### config.mk
export PLATFORM = ihp-sg13g2
export DESIGN_NAME = fpu_cast_scheduler
export DESIGN_NICKNAME = d
export VERILOG_FILES = /design/src/rtl/fpu_cast_scheduler.sv
export SDC_FILE = /design/constraint.sdc
export NUM_CORES = 1
export LEC_CHECK = 0
export BUFFER_PORTS_ARGS = -buffer_cell sg13g2_buf_2
export CAP_MARGIN = 20
export CORE_AREA = 35 35 269 156
export DETAILED_ROUTE_END_ITERATION = 8
export DIE_AREA = 0 0 304 191
export PLACE_DENSITY_LB_ADDON = 0.12
export SLEW_MARGIN = 20
export SYNTH_ARGS = -nofsm -noshare
export SYNTH_HDL_FRONTEND = slang
export SYNTH_SLANG_ARGS = --single-unit
### constraint.sdc
create_clock -name clk -period 3.3 [get_ports clk]
set_input_delay 0.495 -clock clk [delete_from_list [all_inputs] [get_ports clk]]
set_output_delay 0.495 -clock clk [all_outputs]
set_load 0.01 [all_outputs]
### src/rtl/fpu_cast_scheduler.sv
// fpu_cast_scheduler
//   Shares one combinational 32-bit integer -> IEEE-754 single-precision cast
//   (round-to-nearest, ties-to-even) between two requesters. One operation is
//   in flight at a time: IDLE grants and captures an operand, CONVERT waits
//   EXTRA_CYCLES cycles and then registers the cast, and RESPOND holds the
//   result until the owning requester takes it. When both requesters are
//   valid, the grant alternates between them.
//
// Ports
//   clk                           rising-edge clock
//   clr                           asynchronous active-low reset
//   req_valid[1:0]                requester i presents an operand
//   req_ready[1:0]                requester i's operand is accepted this cycle
//   req_operand0, req_operand1    32-bit integer operands
//   req_signed[1:0]               1 = two's complement, 0 = unsigned
//   resp_valid[1:0]               result available for requester i
//   resp_ready[1:0]               requester i takes the result
//   resp_result[31:0]             shared single-precision result
//   busy                          high whenever the block is not idle
module fpu_cast_scheduler #(
  parameter int unsigned EXTRA_CYCLES = 0   // legal range 0..7
) (
  input  logic        clk,
  input  logic        clr,
  input  logic [1:0]  req_valid,
  output logic [1:0]  req_ready,
  input  logic [31:0] req_operand0,
  input  logic [31:0] req_operand1,
  input  logic [1:0]  req_signed,
  output logic [1:0]  resp_valid,
  input  logic [1:0]  resp_ready,
  output logic [31:0] resp_result,
  output logic        busy
);

  typedef enum logic [1:0] {IDLE, CONVERT, RESPOND} state_t;

  state_t      state_reg, state_next;
  logic        owner_reg, owner_next;
  logic        last_owner_reg, last_owner_next;
  logic        sgn_reg, sgn_next;
  logic [31:0] opnd_reg, opnd_next;
  logic [31:0] result_reg, result_next;
  logic [2:0]  cnt_reg, cnt_next;

  logic [1:0]  grant;
  logic [31:0] cast_result;

  // Arbitration: a lone requester wins; on a tie the requester that was not
  // served last wins.
  always_comb begin
    grant = 2'b00;
    case (req_valid)
      2'b01:   grant = 2'b01;
      2'b10:   grant = 2'b10;
      2'b11:   grant = last_owner_reg ? 2'b01 : 2'b10;
      default: grant = 2'b00;
    endcase
  end

  // clr gates req_ready so nothing reads as accepted while reset is held,
  // even though the state register already sits in IDLE.
  generate
    for (genvar gi = 0; gi < 2; gi++) begin : g_req
      assign req_ready[gi]  = clr & (state_reg == IDLE) & grant[gi];
      assign resp_valid[gi] = (state_reg == RESPOND) & (owner_reg == 1'(gi));
    end
  endgenerate

  assign busy        = (state_reg != IDLE);
  assign resp_result = result_reg;

  // Integer -> float cast of the held operand. The magnitude is normalised so
  // its leading one lands on bit 31; bits [30:8] are the mantissa, bit 7 is
  // the guard bit and bits [6:0] fold into sticky. A rounding carry out of
  // the 24-bit significand bumps the exponent and leaves a zero mantissa.
  logic        cast_sign;
  logic [31:0] cast_mag;
  logic [4:0]  lead;
  logic [31:0] norm;
  logic        round_up;
  logic [24:0] rounded;
  logic [7:0]  cast_exp;

  always_comb begin
    cast_sign = sgn_reg & opnd_reg[31];
    cast_mag  = cast_sign ? (~opnd_reg + 32'd1) : opnd_reg;
    lead      = 5'd0;
    for (int i = 0; i < 32; i++) begin
      if (cast_mag[i]) lead = 5'(i);
    end
    norm     = cast_mag << (5'd31 - lead);
    round_up = norm[7] & ((|norm[6:0]) | norm[8]);
    rounded  = {1'b0, norm[31:8]} + {24'd0, round_up};
    cast_exp = 8'd127 + {3'd0, lead} + {7'd0, rounded[24]};
    if (cast_mag == 32'd0)
      cast_result = 32'd0;
    else
      cast_result = {cast_sign, cast_exp,
                     rounded[24] ? rounded[23:1] : rounded[22:0]};
  end

  // Next-state and datapath loads.
  always_comb begin
    state_next      = state_reg;
    owner_next      = owner_reg;
    last_owner_next = last_owner_reg;
    sgn_next        = sgn_reg;
    opnd_next       = opnd_reg;
    result_next     = result_reg;
    cnt_next        = cnt_reg;
    case (state_reg)
      IDLE: begin
        if (|req_ready) begin
          owner_next = grant[1];
          opnd_next  = grant[1] ? req_operand1 : req_operand0;
          sgn_next   = grant[1] ? req_signed[1] : req_signed[0];
          cnt_next   = 3'(EXTRA_CYCLES);
          state_next = CONVERT;
        end
      end
      CONVERT: begin
        if (cnt_reg != 3'd0) begin
          cnt_next = cnt_reg - 3'd1;
        end else begin
          result_next = cast_result;
          state_next  = RESPOND;
        end
      end
      RESPOND: begin
        // Only the owner's resp_ready completes the handshake.
        if (resp_ready[owner_reg]) begin
          last_owner_next = owner_reg;
          state_next      = IDLE;
        end
      end
      default: state_next = IDLE;
    endcase
  end

  always_ff @(posedge clk or negedge clr) begin
    if (!clr) begin
      state_reg      <= IDLE;
      owner_reg      <= 1'b0;
      last_owner_reg <= 1'b1;   // requester 0 wins the first tie
      sgn_reg        <= 1'b0;
      opnd_reg       <= 32'd0;
      result_reg     <= 32'd0;
      cnt_reg        <= 3'd0;
    end else begin
      state_reg      <= state_next;
      owner_reg      <= owner_next;
      last_owner_reg <= last_owner_next;
      sgn_reg        <= sgn_next;
      opnd_reg       <= opnd_next;
      result_reg     <= result_next;
      cnt_reg        <= cnt_next;
    end
  end

endmodule

### Word-level counts from Yosys, hierarchy flattened

Index checks and enable logic that the tools add are counted.
W data, S select, Z words.

* register bits after elaboration: 72

* add/subtract/negate cells: 6
* order comparisons: 1
* equal/unequal tests: 9
* shift operators: 1
* multiplexer cells: 47
* bitwise logic cells: 11
* reduce and logical (&&, ||, !) cells: 12

Operator list (count)
* $mux W5: 30
* $mux W32: 3
* $add A32 B1 Y32 const B: 1
* $logic_not A32 Y1: 1
* $not A32 Y32: 1
* $shl A32 B5 Y32: 1
* $add A24 B1 Y25: 1
* $mux W23: 1
* $pmux W2 S3: 2
* $add A7 B5 Y8 const A: 1
* $add A8 B1 Y8: 1
* $mux W2: 4
* $and A1 B1 Y1: 7
* $reduce_or A7 Y1: 1
* $eq A2 B2 Y1 const B: 3
* $mux W3: 2
* $pmux W3 S2: 1
* $reduce_and A2 Y1: 3
* $reduce_and A3 Y1: 2
* $sub A5 B5 Y5 const A: 1
* $eq A2 B1 Y1 const B: 2
* $mux W1: 4
* $ne A2 B1 Y1 const B: 2
* $ne A2 B2 Y1 const B: 2
* other kinds (8): 10

### Longest topological paths before layout

Gate-level depths: netlist of run 1.

* depth in word-level cells: 42
* depth in mapped cells: 25

### Worst setup path after synthesis of run 1

OpenSTA, ideal clock, no wires.

* path type: reg2reg
* start point: register opnd_reg[2]
* end point: register result_reg[25] (netlist: resp_result[25])
* setup time: 0.120 ns
* arrival time: 3.209 ns
* required time: 3.180 ns
* setup slack: -0.029 ns
* stages on the path, launching flop included: 25
* path buffers: 8
* period minus slack after synthesis: 3.329 ns
* cells stage by stage: dfrbpq_1 buf_8 or4_1 buf_1 nor4_1 buf_2 and2_1 mux2_1 a221oi_1 o21ai_1 buf_1 a21o_1 buf_2 nand3_1 nand3_1 a221oi_1 buf_1 nand4_1 or4_1 buf_4 nor4_2 buf_8 nand4_1 nand3b_1 nand3_1

* word-level cells in the longest chain between the ends: 41
* elaborated cells between the ends (all ways): 43

RTL lines
* start, declared: RTL line 42 `logic [31:0] opnd_reg, opnd_next;`
* start signal, assigned: RTL line 155 `opnd_reg <= opnd_next;`
* $not A32 Y32: RTL line 87 `cast_mag = cast_sign ? (~opnd_reg + 32'd1) : opnd_reg;`
* $add A32 B1 Y32: RTL line 87
* $mux W32 (*): RTL line 87
* $mux W5 (30 in series): RTL line 90 `if (cast_mag[i]) lead = 5'(i);`
* $sub A5 B5 Y5: RTL line 92 `norm = cast_mag << (5'd31 - lead);`
* $shl A32 B5 Y32: RTL line 92
* $reduce_or A7 Y1: RTL line 93 `round_up = norm[7] & ((|norm[6:0]) | norm[8]);`
* $or A1 B1 Y1: RTL line 93
* $and A1 B1 Y1: RTL line 93
* $add A24 B1 Y25: RTL line 94 `rounded = {1'b0, norm[31:8]} + {24'd0, round_up};`
* $add A8 B1 Y8: RTL line 95 `cast_exp = 8'd127 + {3'd0, lead} + {7'd0, rounded[24]};`
* $mux W32 (*): RTL line 96 `if (cast_mag == 32'd0)`
* end signal, assigned: RTL line 156 `result_reg <= result_next;`
* end, declared: RTL line 43 `logic [31:0] result_reg, result_next;`

Mark *: on every way between the ends. The rest lies on a longest branch, timed or not.
A chain may end at the register's enable or synchronous reset.

### Final worst setup path of run 1

* start point: register opnd_reg[9]
* end point: register result_reg[18] (netlist: resp_result[18])

* word-level cells in the longest chain between the ends: 34
* elaborated cells between the ends (all ways): 35

RTL lines
* $not A32 Y32: RTL line 87
* $add A32 B1 Y32: RTL line 87
* $mux W32 (*): RTL line 87
* $mux W5 (23 in series): RTL line 90
* $sub A5 B5 Y5: RTL line 92
* $shl A32 B5 Y32: RTL line 92
* $reduce_or A7 Y1: RTL line 93
* $or A1 B1 Y1: RTL line 93
* $and A1 B1 Y1: RTL line 93
* $add A24 B1 Y25: RTL line 94
* $mux W23: RTL line 100 `rounded[24] ? rounded[23:1] : rounded[22:0]};`
* $mux W32 (*): RTL line 96

Marks and branches as above.

==> flow_summary.ini, run 1 <==
[cells_and_area]
drive_gt1_frac = 0.163
nNetsFinal = 1872
syn2layout_area_growth_pct = 38.4
largest_register_ff_count = 32
diodes = 0

[clocking]
cts_max_level = 4
numCtsBuffers = 17
clkSlewWorstSetupHoldPaths_ns = 0.03
hold_buffers = 0
clock_sinks = 71
cts_buffer_depth = 2
cts_tree = built
insertion_delay_ns = 0.30
cts-root-buf = buf_8

[logic_synthesis]
yosys-top-cells-count = 122 x nand2_1, 115 x o21ai_1, 102 x nor2_1
synth_top_area_share = 0.230
synth_area_leaders = dfrbpq_1 23%, mux2_1 7.1%, o21ai_1 6.9%, a21oi_1 5.9%, nand2_1 5.9%
yosys_warnings = 1
yosys_most_used_dff = dfrbpq_1
synth_nets = 1292
synth_most_common_cell = nand2_1
seq_area_frac_synth = 0.230
post_synth_num_cell_types = 34
ys_ff_latch = 71
syn_area_per_cell_um2 = 12.4
netlist_area_um2 = 15100
synth_largest_area_cell = dfrbpq_1
netlist_instances = 1220

[setup_path]
required_ns = 3.47
startpoint_type = flop
cpPeakStageDelay_ns = 0.29
crit_path_end_kind = flop
cpMostUsedCell = buf_2
arrival_ns = 4.03
path_class = reg -> reg
crit_path_top_delay_cell = or4_1
crit_fanout = 7

[grt]
track_usage = 0.117
grt_pass1_vias = 11600
grt_pass1_wl_um = 80400
grt-ovfl-total = 0
grt_max_degree = 17
antenna_found_initial = 0

[routing]
wl_metal2_um = 22400
drc_errors = 0
totalWireLength_um = 54200
drt-vias-per-instance = 6.64
firstDrtPassIters = 5
drt_iter0_markers = 1125
vias = 12000
wl_metal4_um = 4380
wl_metal3_um = 25800
postRouteAntennaNets = 0
wire_per_inst_um = 30.0

[floorplanning]
io_pins = 109
die-area_um2 = 58100
tap-cell-count = 0
fp.dieH_um = 191
core_area_um2 = 27400
initial_utilization = 0.552
die_w_um = 304
std_cell_rows = 31

[sta]
final.setup.tns_ns = -9.88
slew_violations = 0
fin_ws_ns = -0.557
tightest_slew_ns = 0.480
slew-limit-headroom = 0.808
fmax_mhz = 259
drv_fanout = 1
period_minus_slack_ns = 3.86
period_share = 1.17
finalSetupViolations = 26
rsz0062_at_grt = yes
clock_skew_ns = 0.00716
final-hold-violation-count = 0
worst_hold_slack_ns = 0.280

[placement]
place_hpwl_um = 42200
finalWeightedCongestion = 0.596
io_buffers = 108

[outcome]
status = finished with violations
violations = fanout limit, setup timing

[job]
maxCapViolations = 0

[hold_path]
min_path_type = reg -> reg
-- repair_timing --
item	4_1_cts	5_1_grt
pin swaps	43	55
setup buffers	67	44
setup endpoints to repair	25	30
gates cloned	0	0
resized for setup	43	59
-- per-stage QoR --
stage / instance area (um^2) / utilization / instances / setup WS, ns
after floorplan: 15100 / - / 1220 / 0.0135
after global placement: 19000 / 0.693 / 1686 / -0.546
after detailed placement: 19000 / 0.693 / 1686 / -0.578
after CTS: 20400 / 0.747 / 1777 / -0.274
after global routing: 20900 / 0.764 / 1807 / -0.702
final: 20900 / 0.764 / 1807 / -0.557
-- cells by family after synthesis --
logic type             Yosys count  synth area share
AND/OR/NAND/NOR                543             0.327
AO/OA/AOI/OAI                  320             0.219
buffers and inverters          168            0.0872
flip-flops                      71             0.230
multiplexers                    65            0.0859
XOR/XNOR                        53            0.0508
-- worst max-delay path: cells and delay by family, from the launching register on --
kind,cells,cell delay (ns)
buf+inv,10,1.18
simple gates,7,1.11
compound gates,7,0.97
flops,1,0.18
mux,1,0.16
xor+xnor,1,0.13
-- routing by layer --
| layer | share of wire | vias up | track usage |
|---|---|---|---|
| Metal1 | - | 5620 | - |
| Metal2 | 0.41 | 5342 | 0.243 |
| Metal3 | 0.48 | 904 | 0.215 |
| Metal4 | 0.081 | 139 | 0.00490 |
| Metal5 | 0.029 | - | 0.00525 |
-- final cells by class --
| type | count | area, um^2 |
|---|---|---|
| inverters | 33 | 180 |
| repair buffers | 696 | 5920 |
| fillers | 1301 | 6450 |
| clock buffers | 17 | 749 |
| flip-flops and latches | 71 | 3480 |
| clock inverters | 9 | 49.0 |
| multi-input cells | 981 | 10600 |
-- cells in the final DEF, fill, tap and decap left out, drive strengths merged --
cell,netlist,routed
buf,135,713
nand2,122,122
o21ai,115,115
nor2,103,103
a21oi,100,100
dfrbpq,71,71
nand3,64,64
mux2,59,59
a221oi,45,45
and2,44,44
inv,33,42
nand4,42,42
nor3,37,37
nor4,35,35
a22oi,33,33
xnor2,32,32
a21o,27,27
xor2,21,21
or2,20,20
and3,18,18
nand2b,17,17
and4,11,11
or4,10,10
or3,7,7
nor2b,7,7
nand3b,6,6
mux4,6,6
-- path summary, 6_finish.rpt --
check                                 from         endpoint  slack [ns]  cells past startpoint
setup / recovery               opnd_reg[9]  resp_result[18]       -0.56                     26
hold / removal             resp_result[16]  resp_result[16]        0.28                      2
setup reg to reg               opnd_reg[9]  resp_result[18]       -0.56                     26
hold reg to reg            resp_result[16]  resp_result[16]        0.28                      2
max in group asynchronous              clr   resp_result[4]        1.72                      6
min in group asynchronous              clr     opnd_reg[29]        0.42                      1
Power of run 1 is not shown: default switching activity piles up to over one toggle a cycle in this logic, so the estimate is an artifact.
==> run 2, diff against run 1 <==
CAP_MARGIN = 30   (was 20)
CORE_AREA = 35 35 265 154   (was 35 35 269 156)
DIE_AREA = 0 0 300 189   (was 0 0 304 191)
clock period = 4.3 ns   (was 3.3 ns; I/O delays follow)
==> run 2 against run 1 <==
Net effect: the flow finishes with violations (fanout limit); final cell count fell by 23%; core utilization is 11 points lower; sequential share of layout area rose by 3.8 points; register-to-register slack better by 0.78 ns; non-clock buffer count decreased by 416; largest cell class unchanged; global-route usage decreased by 2.1 points; design area shrank 19%; clock skew barely moved; worst setup slack improved by 0.78 ns; sequential cell count did not move; clock-buffer cell count stayed put; via count decreased by 16%.
==> flow_summary.ini, run 2 (synthesized netlist as in run 1, its figures left out) <==
[routing]
drc_errors = 0
wl_metal3_um = 20800
wl_metal4_um = 2950
postRouteAntennaNets = 0
wl_metal2_um = 18600
drt-vias-per-instance = 7.21
firstDrtPassIters = 8
wire_per_inst_um = 30.8
vias = 10000
totalWireLength_um = 42900
drt_iter0_markers = 739

[cells_and_area]
diodes = 0
nNetsFinal = 1456
drive_gt1_frac = 0.104
layout_common_cells = 162 x buf_1, 122 x nand2_1, 118 x buf_2
fill_cells = 1416
largest_register_ff_count = 32
syn2layout_area_growth_pct = 12.7
layout_commonest_cell = buf_1
final_util = 0.654

[placement]
io_buffers = 108
place_hpwl_um = 35200
finalWeightedCongestion = 0.565

[sta]
slew-limit-headroom = 0.855
tightest_slew_ns = 0.364
worst_hold_slack_ns = 0.279
fmax_mhz = 246
period_minus_slack_ns = 4.07
rsz0062_at_grt = no
finalSetupViolations = 0
clock_skew_ns = 0.00695
drv_fanout = 1
period_share = 0.947
slew_violations = 0
final-hold-violation-count = 0
final.setup.tns_ns = 0

[clocking]
hold_buffers = 0
numCtsBuffers = 17
cts_tree = built
cts_max_level = 4
cts-root-buf = buf_8
insertion_delay_ns = 0.30
clkSlewWorstSetupHoldPaths_ns = 0.03
clock_sinks = 71
cts_buffer_depth = 2

[outcome]
status = finished with violations
violations = fanout limit

[setup_path]
cpPeakStageDelay_ns = 0.31
r2r_cells = 19
arrival_ns = 4.23
cpMostUsedCell = o21ai_1
crit_fanout = 8
path_class = reg -> reg
startpoint_type = flop
reg2reg_to = resp_result[22]
path_buf_inv = 3
rrSetupSlack_ns = 0.23
required_ns = 4.46
crit_chain = nor4_2 > nand4_1 > o21ai_1 > xor2_1 > o21ai_1 > a221oi_1 > a21oi_2 > buf_1 > nor2_1 > buf_1 > mux2_1 > a221oi_1 > o21ai_1 > or4_1 > nor4_2 > buf_2 > and3_1 > a21oi_1 > o21ai_1
path_delay_family = compound AO/OA/AOI/OAI gates
crit_path_top_delay_cell = nor4_2
crit_path_end_kind = flop
r2r_start = opnd_reg[7]

[floorplanning]
fp.dieH_um = 189
std_cell_rows = 30
die_w_um = 300
io_pins = 109
tap-cell-count = 0
die-area_um2 = 56700
initial_utilization = 0.580
core_area_um2 = 26100

[hold_path]
holdPathEnd = resp_result[16]
hp-start = resp_result[16]
min_path_type = reg -> reg
hold_depth = 2

[grt]
grt_pass1_wl_um = 65100
grt_pass1_vias = 9745
track_usage = 0.0955
grt_max_degree = 17
grt-ovfl-total = 0
antenna_found_initial = 0

[job]
maxCapViolations = 0
run 2: worst register-to-register path: stages, from the launching register on:
cell and delay [ns]:
dfrbpq_1 0.22, nor4_2 0.31, nand4_1 0.28, o21ai_1 0.27
xor2_1 0.27, o21ai_1 0.13, a221oi_1 0.29, a21oi_2 0.22
buf_1 0.14, nor2_1 0.06, buf_1 0.25, mux2_1 0.25
a221oi_1 0.15, o21ai_1 0.13, or4_1 0.23, nor4_2 0.23
buf_2 0.18, and3_1 0.16, a21oi_1 0.08, o21ai_1 0.11
run 2: worst max-delay path by stage:
stage	depth (start not counted)	slack [ns]	to	startpoint
6_report	19	0.23	resp_result[22]	opnd_reg[7]
5_1_grt	19	0.006	resp_result[19]	opnd_reg[7]
4_1_cts	18	0.28	resp_result[21]	opnd_reg[3]
3_5_place_dp	18	0.31	resp_result[18]	opnd_reg[3]
3_3_place_gp	22	0.47	resp_result[18]	sgn_reg
2_1_floorplan	24	0.97	resp_result[25]	opnd_reg[2]
run 2: metrics by stage:
stage	setup WS [ns]	cell area, um^2	std cells
3_3_place_gp	0.470	16200	1364
5_1_grt	0.00618	17000	1391
4_1_cts	0.284	17000	1390
2_1_floorplan	0.971	15100	1220
6_report	0.228	17000	1391
3_5_place_dp	0.308	16200	1364
run 2: final cells by class:
type / count / area [um^2] / share of cell area
multi-input cells: 981 / 10300 / 0.607
flip-flops and latches: 71 / 3480 / 0.204
repair buffers: 280 / 2250 / 0.132
clock buffers: 17 / 749 / 0.0440
inverters: 33 / 180 / 0.0105
clock inverters: 9 / 49.0 / 0.00287
run 2: layer usage:
metal | up-vias | track usage | share of wire
Metal5 | - | 0.000543 | 0.011
Metal4 | 50 | 0.00252 | 0.069
Metal3 | 566 | 0.172 | 0.49
Metal2 | 4632 | 0.210 | 0.43
Metal1 | 4778 | - | -
run 2: repair_timing:
action,CTS,global route
endpoints found under the setup margin,0,9
setup buffers,0,1
resized for setup,0,1
Power of run 2 is left out for the same reason.
==> run 3, diff against run 2 <==
CORE_AREA = 35 35 271 157   (was 35 35 265 154)
DIE_AREA = 0 0 306 192   (was 0 0 300 189)
clock period = 4 ns   (was 4.3 ns; I/O delays follow)
==> run 3 against run 2 <==
Net effect: the flow still finishes with violations (fanout limit); sequential share of layout area shrank 0.46 points; final cell count is 2.7% higher; sequential cell count did not move; worst setup slack lost 0.077 ns; first-iteration DRC count rose by 13%; clock skew down 0.0025 ns; via count grew 1.9%; global-route usage shrank 0.14 points; critical path type unchanged; largest cell class unchanged.
==> flow_summary.ini, run 3 (synthesized netlist as in run 1, its figures left out) <==
[outcome]
status = finished with violations
violations = fanout limit

[cells_and_area]
layout_commonest_cell = buf_1
finalNonFillerCells = 1428
drive_gt1_frac = 0.115
layout_common_cells = 187 x buf_1, 125 x buf_2, 120 x nand2_1
syn2layout_area_growth_pct = 15.3
largest_register_ff_count = 32
nNetsFinal = 1493
diodes = 0

[floorplanning]
io_pins = 109
die_w_um = 306
std_cell_rows = 31
fp.dieH_um = 192
tap-cell-count = 0
core_area_um2 = 27600
die-area_um2 = 58800
initial_utilization = 0.548

[job]
maxCapViolations = 0

[setup_path]
path_class = reg -> reg
required_ns = 4.16
crit_path_top_delay_cell = or4_1
cpMostUsedCell = o21ai_1
r2r_cells = 19
crit_fanout = 8
startpoint_type = flop
path_buf_inv = 3
arrival_ns = 4.01
cpPeakStageDelay_ns = 0.32
crit_chain = or4_1 > nor4_2 > buf_1 > and2_1 > mux2_1 > a221oi_1 > o21ai_1 > a21o_1 > buf_1 > nand3_1 > nand2_1 > a221oi_1 > o21ai_1 > or4_1 > nor4_2 > buf_4 > and3_1 > a21oi_1 > o21ai_1
crit_cells = 19
path_delay_family = simple AND/OR/NAND/NOR gates
crit_path_end_kind = flop

[clocking]
cts_buffer_depth = 2
cts-root-buf = buf_8
cts_max_level = 4
clock_sinks = 71
hold_buffers = 0
insertion_delay_ns = 0.30
clkSlewWorstSetupHoldPaths_ns = 0.03
numCtsBuffers = 17
cts_tree = built

[grt]
antenna_found_initial = 0
grt_pass1_vias = 9881
grt-ovfl-total = 0
track_usage = 0.0941
grt_max_degree = 17
grt_pass1_wl_um = 66200

[sta]
slew-limit-headroom = 0.763
fin_ws_ns = 0.151
final-hold-violation-count = 0
period_share = 0.962
tightest_slew_ns = 0.594
finalSetupViolations = 0
slew_violations = 0
drv_fanout = 1
fmax_mhz = 260
clock_skew_ns = 0.00449
period_minus_slack_ns = 3.85
rsz0062_at_grt = yes
final.setup.tns_ns = 0

[routing]
drt_iter0_markers = 833
wire_per_inst_um = 30.7
postRouteAntennaNets = 0
drt-vias-per-instance = 7.16
wl_metal2_um = 19400
firstDrtPassIters = 5
vias = 10200
dr.max_layer_used = Metal5
wl_metal3_um = 21200
drc_errors = 0
wl_metal4_um = 2990
totalWireLength_um = 43900

[placement]
io_buffers = 108
place_hpwl_um = 35500
finalWeightedCongestion = 0.572
place_ws_ns = -0.178
placed_cells = 1375

[hold_path]
hold_depth = 2
min_path_type = reg -> reg
[run 3: repair_timing]
| action | 4_1_cts | 5_1_grt |
|---|---|---|
| pin swaps | 3 | 11 |
| resized for setup | 1 | 12 |
| setup buffers | 5 | 22 |
| setup endpoints to repair | 19 | 21 |
[run 3: cell type report]
type / count / area (um^2)
inverters: 33 / 180
multi-input cells: 981 / 10400
repair buffers: 317 / 2590
clock inverters: 9 / 49.0
clock buffers: 17 / 749
fillers: 1548 / 10200
flip-flops and latches: 71 / 3480
[run 3: worst paths after layout]
kind	start	to	slack (ns)
max in group asynchronous	clr	resp_result[5]	2.67
worst min register to register	resp_result[4]	resp_result[4]	0.28
worst min-delay path	resp_result[4]	resp_result[4]	0.28
min in group asynchronous	clr	opnd_reg[28]	0.58
worst max-delay path	opnd_reg[3]	resp_result[22]	0.15
worst max register to register	opnd_reg[3]	resp_result[22]	0.15
[run 3: layer usage]
metal | track usage | up-vias
Metal5 | 0.00116 | -
Metal2 | 0.209 | 4788
Metal3 | 0.167 | 540
Metal4 | 0.00297 | 31
Metal1 | - | 4862
[run 3: through the flow]
stage	hold WS, ns	utilization	cell area (um^2)
after floorplan	0.282	-	15100
after global routing	0.296	0.631	17400
after detailed placement	0.276	0.592	16300
final	0.282	0.631	17400
after global placement	0.272	0.592	16300
after CTS	0.284	0.623	17200
[run 3: worst min-delay path, delay by kind of cell (launching register included)]
| kind | cells | cell delay (ns) |
|---|---|---|
| flip-flops | 1 | 0.17 |
| AND/OR/NAND/NOR | 1 | 0.04 |
| AO/OA/AOI/OAI | 1 | 0.04 |
Power of run 3 is left out for the same reason.
